**src/rtl/noc_inject_arbiter.sv**
```systemverilog
// Purpose : round-robin wormhole arbiter sharing one NoC injection link among NUM_REQ sources, credit gated.
// Latency : 1 cycle from req_valid/req_ready handshake to out_valid (registered output, one flit of buffering).
// Backpr. : req_ready drops when credit is exhausted or the output register is full and out_ready is low.
//
// Ports:
//   noc_clk, rst_n            clock, asynchronous active-low reset
//   req_valid/ready/flit      per-requester flit handshake; requester i flit at req_flit[i*DATA_W +: DATA_W]
//   req_is_header/is_tail     per-requester packet framing markers
//   out_valid/ready/flit      registered link output with framing markers out_is_header/out_is_tail
//   out_VCready               one-cycle credit return pulse from the downstream VC buffer
//   grant                     one-hot owner of the link while a packet is in flight, 0 when idle
//   err                       sticky protocol error; only built when NOC_ARB_PROTOCOL_CHECK_EN is defined
`ifndef Noc_Data_Width
`define Noc_Data_Width 32
`endif

module noc_inject_arbiter #(
    parameter int NUM_REQ      = 4,
    parameter int DATA_W       = `Noc_Data_Width,
    parameter int CREDIT_DEPTH = 4
) (
    input  logic                      noc_clk,
    input  logic                      rst_n,
    input  logic [NUM_REQ-1:0]        req_valid,
    output logic [NUM_REQ-1:0]        req_ready,
    input  logic [NUM_REQ*DATA_W-1:0] req_flit,
    input  logic [NUM_REQ-1:0]        req_is_header,
    input  logic [NUM_REQ-1:0]        req_is_tail,
    output logic                      out_valid,
    input  logic                      out_ready,
    output logic [DATA_W-1:0]         out_flit,
    output logic                      out_is_header,
    output logic                      out_is_tail,
    input  logic                      out_VCready,
    output logic [NUM_REQ-1:0]        grant,
    output logic                      err
);

    localparam int IDX_W = (NUM_REQ > 1) ? $clog2(NUM_REQ) : 1;
    localparam int CW    = $clog2(CREDIT_DEPTH + 1);
    localparam logic [CW-1:0] CRED_MAX = CW'(CREDIT_DEPTH);

    typedef struct packed {
        logic              hdr;
        logic              tl;
        logic [DATA_W-1:0] dat;
    } flit_t;

    typedef enum logic {IDLE, LOCKED} state_t;

    state_t             state;
    flit_t              out_q;
    logic [IDX_W-1:0]   rr_ptr;
    logic [IDX_W-1:0]   owner;
    logic [IDX_W-1:0]   sel_idx;
    logic               sel_vld;
    logic [CW-1:0]      credit;
    logic               can_load;
    logic               accept;
    logic               vc_inc;
    logic [DATA_W-1:0]  flit_arr [NUM_REQ];

    for (genvar g = 0; g < NUM_REQ; g++) begin : g_unpack
        assign flit_arr[g] = req_flit[g*DATA_W +: DATA_W];
    end

    assign can_load = (credit != '0) && (!out_valid || out_ready);

    // Idle: first header-valid requester after rr_ptr, with wrap. Locked: the owner only,
    // independent of its valid so the packet body streams without re-arbitration.
    always_comb begin
        logic [IDX_W-1:0] cand;
        sel_vld = 1'b0;
        sel_idx = owner;
        cand    = '0;
        if (state == LOCKED) begin
            sel_vld = 1'b1;
        end else begin
            for (int k = 1; k <= NUM_REQ; k++) begin
                cand = IDX_W'((int'(rr_ptr) + k) % NUM_REQ);
                if (!sel_vld && req_valid[cand] && req_is_header[cand]) begin
                    sel_vld = 1'b1;
                    sel_idx = cand;
                end
            end
        end
    end

    always_comb begin
        req_ready          = '0;
        req_ready[sel_idx] = sel_vld && can_load;
    end

    assign accept = sel_vld && can_load && req_valid[sel_idx];
    // A return while already full is bogus and must not push credit past the buffer depth.
    assign vc_inc = out_VCready && (credit != CRED_MAX);

    always_ff @(posedge noc_clk or negedge rst_n) begin
        if (!rst_n) begin
            state     <= IDLE;
            out_q     <= '0;
            out_valid <= 1'b0;
            rr_ptr    <= IDX_W'(NUM_REQ - 1);
            owner     <= '0;
            grant     <= '0;
            credit    <= CRED_MAX;
        end else begin
            if (accept) begin
                out_q     <= '{hdr: req_is_header[sel_idx], tl: req_is_tail[sel_idx], dat: flit_arr[sel_idx]};
                out_valid <= 1'b1;
            end else if (out_ready) begin
                out_valid <= 1'b0;
            end

            case ({accept, vc_inc})
                2'b10:   credit <= credit - 1'b1;
                2'b01:   credit <= credit + 1'b1;
                default: credit <= credit;
            endcase

            if (accept) begin
                case (state)
                    IDLE: begin
                        if (req_is_tail[sel_idx]) begin
                            rr_ptr <= sel_idx;
                        end else begin
                            state <= LOCKED;
                            owner <= sel_idx;
                            grant <= NUM_REQ'(1) << sel_idx;
                        end
                    end
                    LOCKED: begin
                        if (req_is_tail[sel_idx]) begin
                            state  <= IDLE;
                            rr_ptr <= owner;
                            grant  <= '0;
                        end
                    end
                    default: state <= IDLE;
                endcase
            end
        end
    end

    assign out_flit      = out_q.dat;
    assign out_is_header = out_q.hdr;
    assign out_is_tail   = out_q.tl;

`ifdef NOC_ARB_PROTOCOL_CHECK_EN
    logic err_q;
    logic proto_viol;

    // Body flit waiting while the link could take a header, a header inside a locked
    // packet, or a credit return with nothing outstanding.
    always_comb begin
        proto_viol = 1'b0;
        if ((state == IDLE) && can_load && |(req_valid & ~req_is_header))
            proto_viol = 1'b1;
        if ((state == LOCKED) && accept && req_is_header[sel_idx])
            proto_viol = 1'b1;
        if (out_VCready && (credit == CRED_MAX))
            proto_viol = 1'b1;
    end

    always_ff @(posedge noc_clk or negedge rst_n) begin
        if (!rst_n) err_q <= 1'b0;
        else        err_q <= err_q | proto_viol;
    end

    assign err = err_q;
`else
    assign err = 1'b0;
`endif

endmodule

```
**config.mk**
```make
export PLATFORM = ihp-sg13g2
export DESIGN_NAME = noc_inject_arbiter
export DESIGN_NICKNAME = d
export VERILOG_FILES = /design/src/rtl/noc_inject_arbiter.sv
export SDC_FILE = /design/constraint.sdc
export NUM_CORES = 1
export LEC_CHECK = 0
export BUFFER_PORTS_ARGS = -buffer_cell sg13g2_buf_2
export CORE_AREA = 20 20 160 163
export CTS_CLUSTER_SIZE = 8
export DETAILED_ROUTE_END_ITERATION = 8
export DIE_AREA = 0 0 180 183
export SYNTH_ARGS = -nofsm -noshare
export SYNTH_HDL_FRONTEND = slang
export SYNTH_SLANG_ARGS = --single-unit
```
**constraint.sdc**
```tcl
create_clock -name noc_clk -period 2.15 [get_ports noc_clk]
set_clock_uncertainty 0.05 [all_clocks]
set_input_delay 0.215 -clock noc_clk [delete_from_list [all_inputs] [get_ports noc_clk]]
set_output_delay 0.215 -clock noc_clk [all_outputs]
set_load 0.05 [all_outputs]
```
==> impl_metrics.tcl, run 1 <==
set metrics [dict create \
    clk_pin_slew_ns 0.03 \
    maxCapViolCount 0 \
    ys_seq_area_share_pct 40.1 \
    netlist_top_cells_area "dfrbpq_1 (40%), mux4_1 (22%), mux2_1 (14%), buf_8 (2.5%), a221oi_1 (1.5%)" \
    power_leakage_nw 795 \
    die_y_um 183 \
    p_per_area_nw_per_um2 807 \
    synth.most_common_cell "dfrbpq_1" \
    cts_tree "built" \
    critPathLaunchType "register" \
    rows 37 \
    final_cells 475 \
    grt_max_degree 9 \
    synthSimpleGateAreaFrac_pct 12.3 \
    wire_per_inst_um 34.3 \
    antenna_found_initial 0 \
    path_cells "buf_2, or4_1, nand4_1, a21o_2, nor2_2, buf_4, buf_4, nor2b_1, buf_2" \
    holdBufCountCts 0 \
    setup_viol 0 \
    synth_comb_area_leader "multiplexers" \
    power_mw 6.22 \
    fmax_mhz 496 \
    htree_num_levels 3 \
    syn2layout_area_growth_pct 34.1 \
    start_util_pct 29.4 \
    tightestPinTransition_ns 0.385 \
    grt_pass1_vias 3085 \
    drv_slew 0 \
    hold_path.class "primary input to register" \
    layout.nets 620 \
    synth_top_flop_cell "dfrbpq_1" \
    vdd_drop_max_v 0.0126 \
    portBuffers 186 \
    gp_congestion 0.613 \
    synth_common_cells "dfrbpq_1 (47), mux2_1 (45), mux4_1 (33)" \
    end_kind "primary output" \
    grt_pass1_wl_um 23900 \
    slowest_stage "dfrbpq_1" \
    drtPass1Iterations 4 \
    ys_seq_elements 47 \
    design_area_um2 7710 \
    numCtsBuffers 9 \
    antenna_cells 0 \
    critical_path_peak_fanout 8 \
    cp.required_ns 1.88 \
    critPathBufInv 4 \
    fp.dieArea_um2 32900 \
    path_class "register to primary output" \
    yosysWarnings 1 \
    hold_slack_ns 0.196 \
    clock-sinks 47 \
    hold_viol 0 \
    fin_crit_ns 2.02 \
    crit_arrival_ns 1.75 \
    io_pins 188 \
    grt.total_usage_pct 6.53 \
    syn_inst 259 \
    coreArea_um2 19500 \
    yosysTopAreaCellShare_pct 40.1 \
    dp.cells 461 \
    cpLargestDelayFamily "buffers and inverters" \
    place_hpwl_um 13900 \
    place_area_um2 7450 \
    synthXorXnorAreaFrac_pct 0.253 \
    rrSetupSlack_ns 0.23 \
    insertion_delay_ns 0.17 \
    route.vias.total 2874 \
    postSynthAreaPerCell_um2 22.2 \
    cts_max_path_buffers 2 \
    final_layout_size_suffix_gt1_share_pct 45.3 \
    drv_fanout 0 \
    taps 0 \
    avgViaCountPerCell 6.05 \
    muxShareOfSynthArea_pct 36.1 \
    grt_overflow 0 \
    dieWidth_um 180 \
    syn_nets 403 \
    outcome "finished, final reports clean" \
    totalWireLength_um 16300 \
    synth-compound-area-share_pct 4.99 \
    synth_area_leader_cell "dfrbpq_1" \
    synth_area_um2 5750 \
    period_share_pct 93.8 \
    drc 0 \
    drt_iter0_drc 173 \
    slowest_delay_ns 0.24 \
    final_antenna_net_count 0 \
    clock-root-buffer "buf_8" \
    max_slew_margin_pct 84.7 \
    synth.distinct_cells 33 \
]
-- repair_timing --
action	4_1_cts	5_1_grt
gates resized for setup	0	3
endpoints found under the setup margin	0	2
setup buffers	0	4
-- kinds of logic after synthesis --
| kind of cell | after synthesis |
|---|---|
| flip-flops | 47 |
| other | 1 |
| multiplexers | 78 |
| buffers and inverters | 33 |
| AND/OR/NAND/NOR | 72 |
| XOR/XNOR | 1 |
| AO/OA/AOI/OAI | 27 |
-- where the power goes --
| part | total [mW] | switching (mW) | internal [mW] |
|---|---|---|---|
| clock network | 0.531 | 0.221 | 0.309 |
| registers | 2.01 | 0.168 | 1.84 |
| logic | 3.67 | 1.84 | 1.84 |
| total | 6.22 | 2.23 | 3.99 |
-- flip-flops by register name (all words and copies together), names as in the netlist --
register and count:
out_flit 32, grant 4, credit 3, owner 2
rr_ptr 2, out_is_header 1, out_is_tail 1, out_valid 1
state 1
-- worst min-delay path, cell delays in order --
cell and delay, ns:
buf_2 0.05, nor2b_1 0.04, nand2b_1 0.07
-- stage by stage --
step / setup slack [ns] / TNS, ns / utilization (%)
2_1_floorplan: 0.251 / 0 / -
3_3_place_gp: 0.221 / 0 / 38.2
3_5_place_dp: 0.189 / 0 / 38.2
4_1_cts: 0.00991 / 0 / 39.3
5_1_grt: -0.0117 / -0.0117 / 39.5
6_report: 0.134 / 0 / 39.5
-- cell type report --
type / count / area, um2
fillers: 1203 / 11800
multi-input cells: 178 / 3080
flip-flops and latches: 47 / 2300
repair buffers: 225 / 2020
clock buffers: 9 / 212
inverters: 14 / 76.2
tie cells: 1 / 7.26
clock inverters: 1 / 5.44
-- layer usage --
metal | wire length (um) | up-vias | part of all wire, % | GRT usage (%)
Metal1 | - | 1493 | - | -
Metal4 | 404 | 0 | 2.5 | 0.0415
Metal5 | 0 | - | 0 | 0
Metal2 | 9180 | 1310 | 56 | 17.5
Metal3 | 6690 | 71 | 41 | 9.58
-- layout by cell type (no fill, tap or decap), types with 4 or more instances in the layout --
cell	Yosys	layout
mux2_1	45	45
buf_1	4	28
nand2_1	10	10
dfrbpq_1	47	47
or2_1	4	4
buf_2	4	193
nor2b_1	4	4
o21ai_1	9	9
and2_1	8	8
nand3_1	7	7
mux4_1	33	33
a221oi_1	6	6
buf_8	6	10
nand4_1	6	6
inv_1	14	15
a21oi_1	8	8
nor2_1	8	8
nor3_1	6	6
-- path summary, 6_finish.rpt --
kind                                         startpoint                  endpoint  depth (start not counted)
worst max-delay path              rr_ptr[0]$_DFFE_PN1P_              req_ready[2]                          9
worst max register to register    rr_ptr[0]$_DFFE_PN1P_  out_flit[20]$_DFFE_PN0P_                         11
worst min register to register  out_is_tail$_DFFE_PN0P_   out_is_tail$_DFFE_PN0P_                          2
min in group asynchronous                         rst_n  out_flit[13]$_DFFE_PN0P_                          1
worst min-delay path                          out_ready     out_valid$_DFFE_PN0P_                          3
max in group asynchronous                         rst_n  out_flit[27]$_DFFE_PN0P_                          3
No activity file was read; power rests on OpenSTA's default activity.
==> run 2, diff against run 1 <==
--- a/config.mk
+++ b/config.mk
@@ -7,9 +7,9 @@
 export LEC_CHECK = 0
 export BUFFER_PORTS_ARGS = -buffer_cell sg13g2_buf_2
 export CORE_AREA = 20 20 160 163
-export CTS_CLUSTER_SIZE = 8
 export DETAILED_ROUTE_END_ITERATION = 8
 export DIE_AREA = 0 0 180 183
+export RECOVER_POWER = 100
 export SYNTH_ARGS = -nofsm -noshare
 export SYNTH_HDL_FRONTEND = slang
 export SYNTH_SLANG_ARGS = --single-unit
==> impl_metrics.tcl, run 2 (synthesis gave the netlist of run 1 again) <==
set metrics [dict create \
    outcome "finished, final reports clean" \
    grt_overflow 0 \
    final_cell_mix "buf_2 (153), buf_1 (68), dfrbpq_1 (47)" \
    grt_pass1_vias 3085 \
    layout_commonest_cell "buf_2" \
    io_pins 188 \
    slowest_delay_ns 0.24 \
    start_util_pct 29.4 \
    grt_max_degree 9 \
    cp.required_ns 1.88 \
    die_y_um 183 \
    fp.dieArea_um2 32900 \
    setup_viol 0 \
    crit-reg2reg-launch "rr_ptr[0]$_DFFE_PN1P_" \
    drtPass1Iterations 4 \
    route.vias.total 2895 \
    coreArea_um2 19500 \
    avgViaCountPerCell 6.09 \
    place_hpwl_um 13900 \
    fin_crit_ns 2.02 \
    r2r_cells 11 \
    insertion_delay_ns 0.17 \
    hold_path.class "primary input to register" \
    clock-sinks 47 \
    drv_fanout 0 \
    post-route-util_pct 39.1 \
    dieWidth_um 180 \
    max_slew_margin_pct 84.5 \
    crit_arrival_ns 1.75 \
    power_leakage_nw 793 \
    clk_pin_slew_ns 0.03 \
    holdPathEnd "out_valid$_DFFE_PN0P_" \
    taps 0 \
    slowest_stage "dfrbpq_1" \
    cts_tree "built" \
    drt_iter0_drc 181 \
    totalWireLength_um 16200 \
    dp.cells 461 \
    gp_congestion 0.613 \
    hold_viol 0 \
    cpLargestDelayFamily "buffers and inverters" \
    fmax_mhz 496 \
    cp.depth 9 \
    layout.nets 620 \
    tightestPinTransition_ns 0.389 \
    grt.total_usage_pct 6.53 \
    end_kind "primary output" \
    numCtsBuffers 9 \
    portBuffers 186 \
    cts_max_path_buffers 2 \
    cp-startpoint "rr_ptr[0]$_DFFE_PN1P_" \
    rows 37 \
    final_layout_size_suffix_gt1_share_pct 36.8 \
    critPathLaunchType "register" \
    antenna_found_initial 0 \
    syn2layout_area_growth_pct 32.9 \
    htree_num_levels 3 \
    hold_depth 3 \
    grt_pass1_wl_um 23900 \
    wire_per_inst_um 34.2 \
    reg2reg_to "out_flit[20]$_DFFE_PN0P_" \
    period_share_pct 93.7 \
    path_class "register to primary output" \
    clock-root-buffer "buf_8" \
    antenna_cells 0 \
    path_cells "buf_2, or4_1, nand4_1, a21o_2, nor2_2, buf_4, buf_4, nor2b_1, buf_2" \
    min-delay-start "out_ready" \
    final_cells 475 \
    drv_slew 0 \
    maxCapViolCount 0 \
    critPathBufInv 4 \
    rrSetupSlack_ns 0.22 \
    holdBufCountCts 0 \
    vdd_drop_max_v 0.0126 \
    final_antenna_net_count 0 \
    drc 0 \
    critical_path_peak_fanout 8 \
    finalSetupTns_ns 0 \
    largest_reg_flops 32 \
    p_per_area_nw_per_um2 804 \
]
[run 2: cell types whose count changed in the layout (fill, tap and decap cells not counted)]
cell	before	now
buf_1	28	68
buf_2	193	153
[run 2: where the power goes]
| group | total, mW | internal [mW] | switching [mW] |
|---|---|---|---|
| Clock | 0.531 | 0.309 | 0.221 |
| Combinational | 3.60 | 1.76 | 1.84 |
| Sequential | 2.01 | 1.84 | 0.162 |
| Total | 6.14 | 3.91 | 2.22 |
[run 2: metrics by stage]
step                      power [mW]  area, um2  hold WS (ns)  setup WS, ns
after CTS                       6.24       7670         0.190       0.00991
after detailed placement        5.70       7450         0.246         0.189
after global routing            6.47       7640         0.193       -0.0117
after floorplan                 4.94       5750         0.249         0.251
final                           6.14       7640         0.196         0.134
after global placement          5.64       7450         0.242         0.221
[run 2: timing repair]
| item | in CTS | in global routing |
|---|---|---|
| endpoints found under the setup margin | 0 | 2 |
| gates resized for setup | 0 | 3 |
| setup buffers | 0 | 4 |
| hold endpoints to repair | 0 | 0 |
[run 2: how the worst max path moves through the flow]
stage | end | slack (ns)
after floorplan | req_ready[0] | 0.25
after global placement | req_ready[2] | 0.22
after detailed placement | req_ready[2] | 0.19
after CTS | req_ready[2] | 0.01
after global routing | req_ready[2] | -0.01
final | req_ready[2] | 0.13
[run 2: final cells by class]
cell class | instances | area, um2
Clock buffer | 9 | 212
Clock inverter | 1 | 5.44
Fill cell | 1225 | 11900
Inverter | 14 | 76.2
Multi-Input combinational cell | 178 | 3080
Sequential cell | 47 | 2300
Tie cell | 1 | 7.26
Timing Repair Buffer | 225 | 1950
[run 2: worst reg2reg max path: cells and delay by family, from the launching register on]
kind          cells  stage delay, ns
flops             1            0.24
simple gates      4            0.51
buf+inv           5            0.65
mux               2            0.35
[run 2: per-layer routing]
layer | vias up | share of wire [%] | routed length (um) | global-route usage, %
Metal5 | - | 0 | 0 | 0
Metal4 | 0 | 2.4 | 382 | 0.0415
Metal1 | 1491 | - | - | -
Metal2 | 1337 | 56 | 9160 | 17.5
Metal3 | 67 | 41 | 6710 | 9.58
==> run 3, diff against run 2 <==
--- a/config.mk
+++ b/config.mk
@@ -7,8 +7,10 @@
 export LEC_CHECK = 0
 export BUFFER_PORTS_ARGS = -buffer_cell sg13g2_buf_2
 export CORE_AREA = 20 20 160 163
+export CTS_CLUSTER_DIAMETER = 80
 export DETAILED_ROUTE_END_ITERATION = 8
 export DIE_AREA = 0 0 180 183
+export MAX_ROUTING_LAYER = Metal4
 export RECOVER_POWER = 100
 export SYNTH_ARGS = -nofsm -noshare
 export SYNTH_HDL_FRONTEND = slang
==> impl_metrics.tcl, run 3 (synthesis gave the netlist of run 1 again) <==
set metrics [dict create \
    crit_arrival_ns 1.75 \
    finalSetupTns_ns 0 \
    switching_share_pct 36.3 \
    dp.cells 461 \
    fin_crit_ns 2.01 \
    numCtsBuffers 9 \
    p_sw_mw 2.23 \
    rrSetupSlack_ns 0.22 \
    grt_pass1_wl_um 23900 \
    grt_overflow 0 \
    grt_max_degree 9 \
    coreArea_um2 19500 \
    final_cell_mix "buf_2 (153), buf_1 (68), dfrbpq_1 (47)" \
    setup_viol 0 \
    power_leakage_nw 793 \
    totalWireLength_um 16200 \
    hold_path.class "primary input to register" \
    critPathLaunchType "register" \
    outcome "finished, final reports clean" \
    largest_reg_flops 32 \
    critical_path.endpoint "req_ready[2]" \
    htree_num_levels 3 \
    tightestPinTransition_ns 0.387 \
    final_cells 475 \
    grt_pass1_vias 3125 \
    fmax_mhz 497 \
    io_pins 188 \
    taps 0 \
    drc 0 \
    intPower_mw 3.91 \
    cp-startpoint "rr_ptr[0]$_DFFE_PN1P_" \
    antenna_cells 0 \
    drt_iter0_drc 184 \
    clkPwrFrac_pct 8.7 \
    drv_fanout 0 \
    critical_path_peak_fanout 8 \
    holdBufCountCts 0 \
    period_share_pct 93.6 \
    clk_pin_slew_ns 0.03 \
    cts_max_path_buffers 2 \
    wire_per_inst_um 34.2 \
    fp.dieArea_um2 32900 \
    drtPass1Iterations 4 \
    hold_slack_ns 0.198 \
    layout_commonest_cell "buf_2" \
    end_kind "primary output" \
    route.vias.total 2898 \
    die_y_um 183 \
    dieWidth_um 180 \
    power_frac_seq_pct 32.7 \
    grt.total_usage_pct 9.10 \
    slowest_stage "dfrbpq_1" \
    cp.depth 9 \
    antenna_found_initial 0 \
    rows 37 \
    reg2reg_to "out_flit[20]$_DFFE_PN0P_" \
    layout.nets 620 \
    gp_congestion 0.772 \
    path_class "register to primary output" \
    hold_viol 0 \
    portBuffers 186 \
    start_util_pct 29.4 \
    p_comb_share_pct 58.6 \
    slowest_delay_ns 0.24 \
    insertion_delay_ns 0.17 \
    vdd_drop_max_v 0.0126 \
    drv_slew 0 \
    clock-sinks 47 \
    clock-root-buffer "buf_8" \
    maxCapViolCount 0 \
    final_layout_size_suffix_gt1_share_pct 36.8 \
    syn2layout_area_growth_pct 32.9 \
    p_per_area_nw_per_um2 804 \
    cp.required_ns 1.88 \
    crit-reg2reg-launch "rr_ptr[0]$_DFFE_PN1P_" \
    r2r_cells 11 \
    place_hpwl_um 13900 \
    cpLargestDelayFamily "buffers and inverters" \
    cts_tree "built" \
    critPathBufInv 4 \
    avgViaCountPerCell 6.10 \
    final_antenna_net_count 0 \
    max_slew_margin_pct 84.6 \
    path_cells "buf_2, or4_1, nand4_1, a21o_2, nor2_2, buf_4, buf_4, nor2b_1, buf_2" \
]
-- run 3: metrics by stage --
stage	area (um2)	utilization, %	total power, mW	worst slack [ns]
6_report	7640	39.1	6.14	0.138
5_1_grt	7640	39.1	6.47	-0.00939
4_1_cts	7670	39.3	6.24	0.00991
3_5_place_dp	7450	38.2	5.70	0.189
3_3_place_gp	7450	38.2	5.64	0.221
2_1_floorplan	5750	-	4.94	0.251
-- run 3: power by group through the flow --
stage	logic, mW	clock network (mW)	registers [mW]
finish	3.60	0.531	2.01
global route	3.85	0.573	2.05
CTS	3.68	0.547	2.02
detailed placement	3.67	0	2.03
global placement	3.63	0	2.02
floorplan	2.37	0	2.57
-- run 3: per-layer routing --
| metal | global-route usage, % | routed length [um] | up-vias |
|---|---|---|---|
| Metal1 | - | - | 1493 |
| Metal2 | 17.3 | 9020 | 1324 |
| Metal3 | 9.73 | 6720 | 81 |
| Metal4 | 0.0415 | 514 | 0 |
| Metal5 | - | 0 | - |
-- run 3: timing repair --
action | in CTS | in global routing
gates resized for setup | 0 | 3
setup buffers | 0 | 4
endpoints found under the hold margin | 0 | 0
setup endpoints to repair | 0 | 2
-- run 3: final cells by class --
type,count,area [um2]
Fill cell,1225,11900
Multi-Input combinational cell,178,3080
Sequential cell,47,2300
Timing Repair Buffer,225,1950
Clock buffer,9,212
Inverter,14,76.2
Tie cell,1,7.26
Clock inverter,1,5.44
-- run 3: worst register-to-register path: cells and delay by family (launching register included) --
kind          cells  stage delay [ns]
buf+inv           5             0.65
simple gates      4             0.51
mux               2             0.35
flops             1             0.24
-- run 3: worst min-delay path by stage --
stage / from / endpoint / cells past startpoint
5_1_grt: out_ready / out_valid$_DFFE_PN0P_ / 3
4_1_cts: out_ready / out_valid$_DFFE_PN0P_ / 3
2_1_floorplan: owner[1]$_DFFE_PN0P_ / owner[1]$_DFFE_PN0P_ / 1
6_report: out_ready / out_valid$_DFFE_PN0P_ / 3
3_5_place_dp: grant[1]$_DFFE_PN0P_ / grant[1]$_DFFE_PN0P_ / 2
3_3_place_gp: grant[1]$_DFFE_PN0P_ / grant[1]$_DFFE_PN0P_ / 2
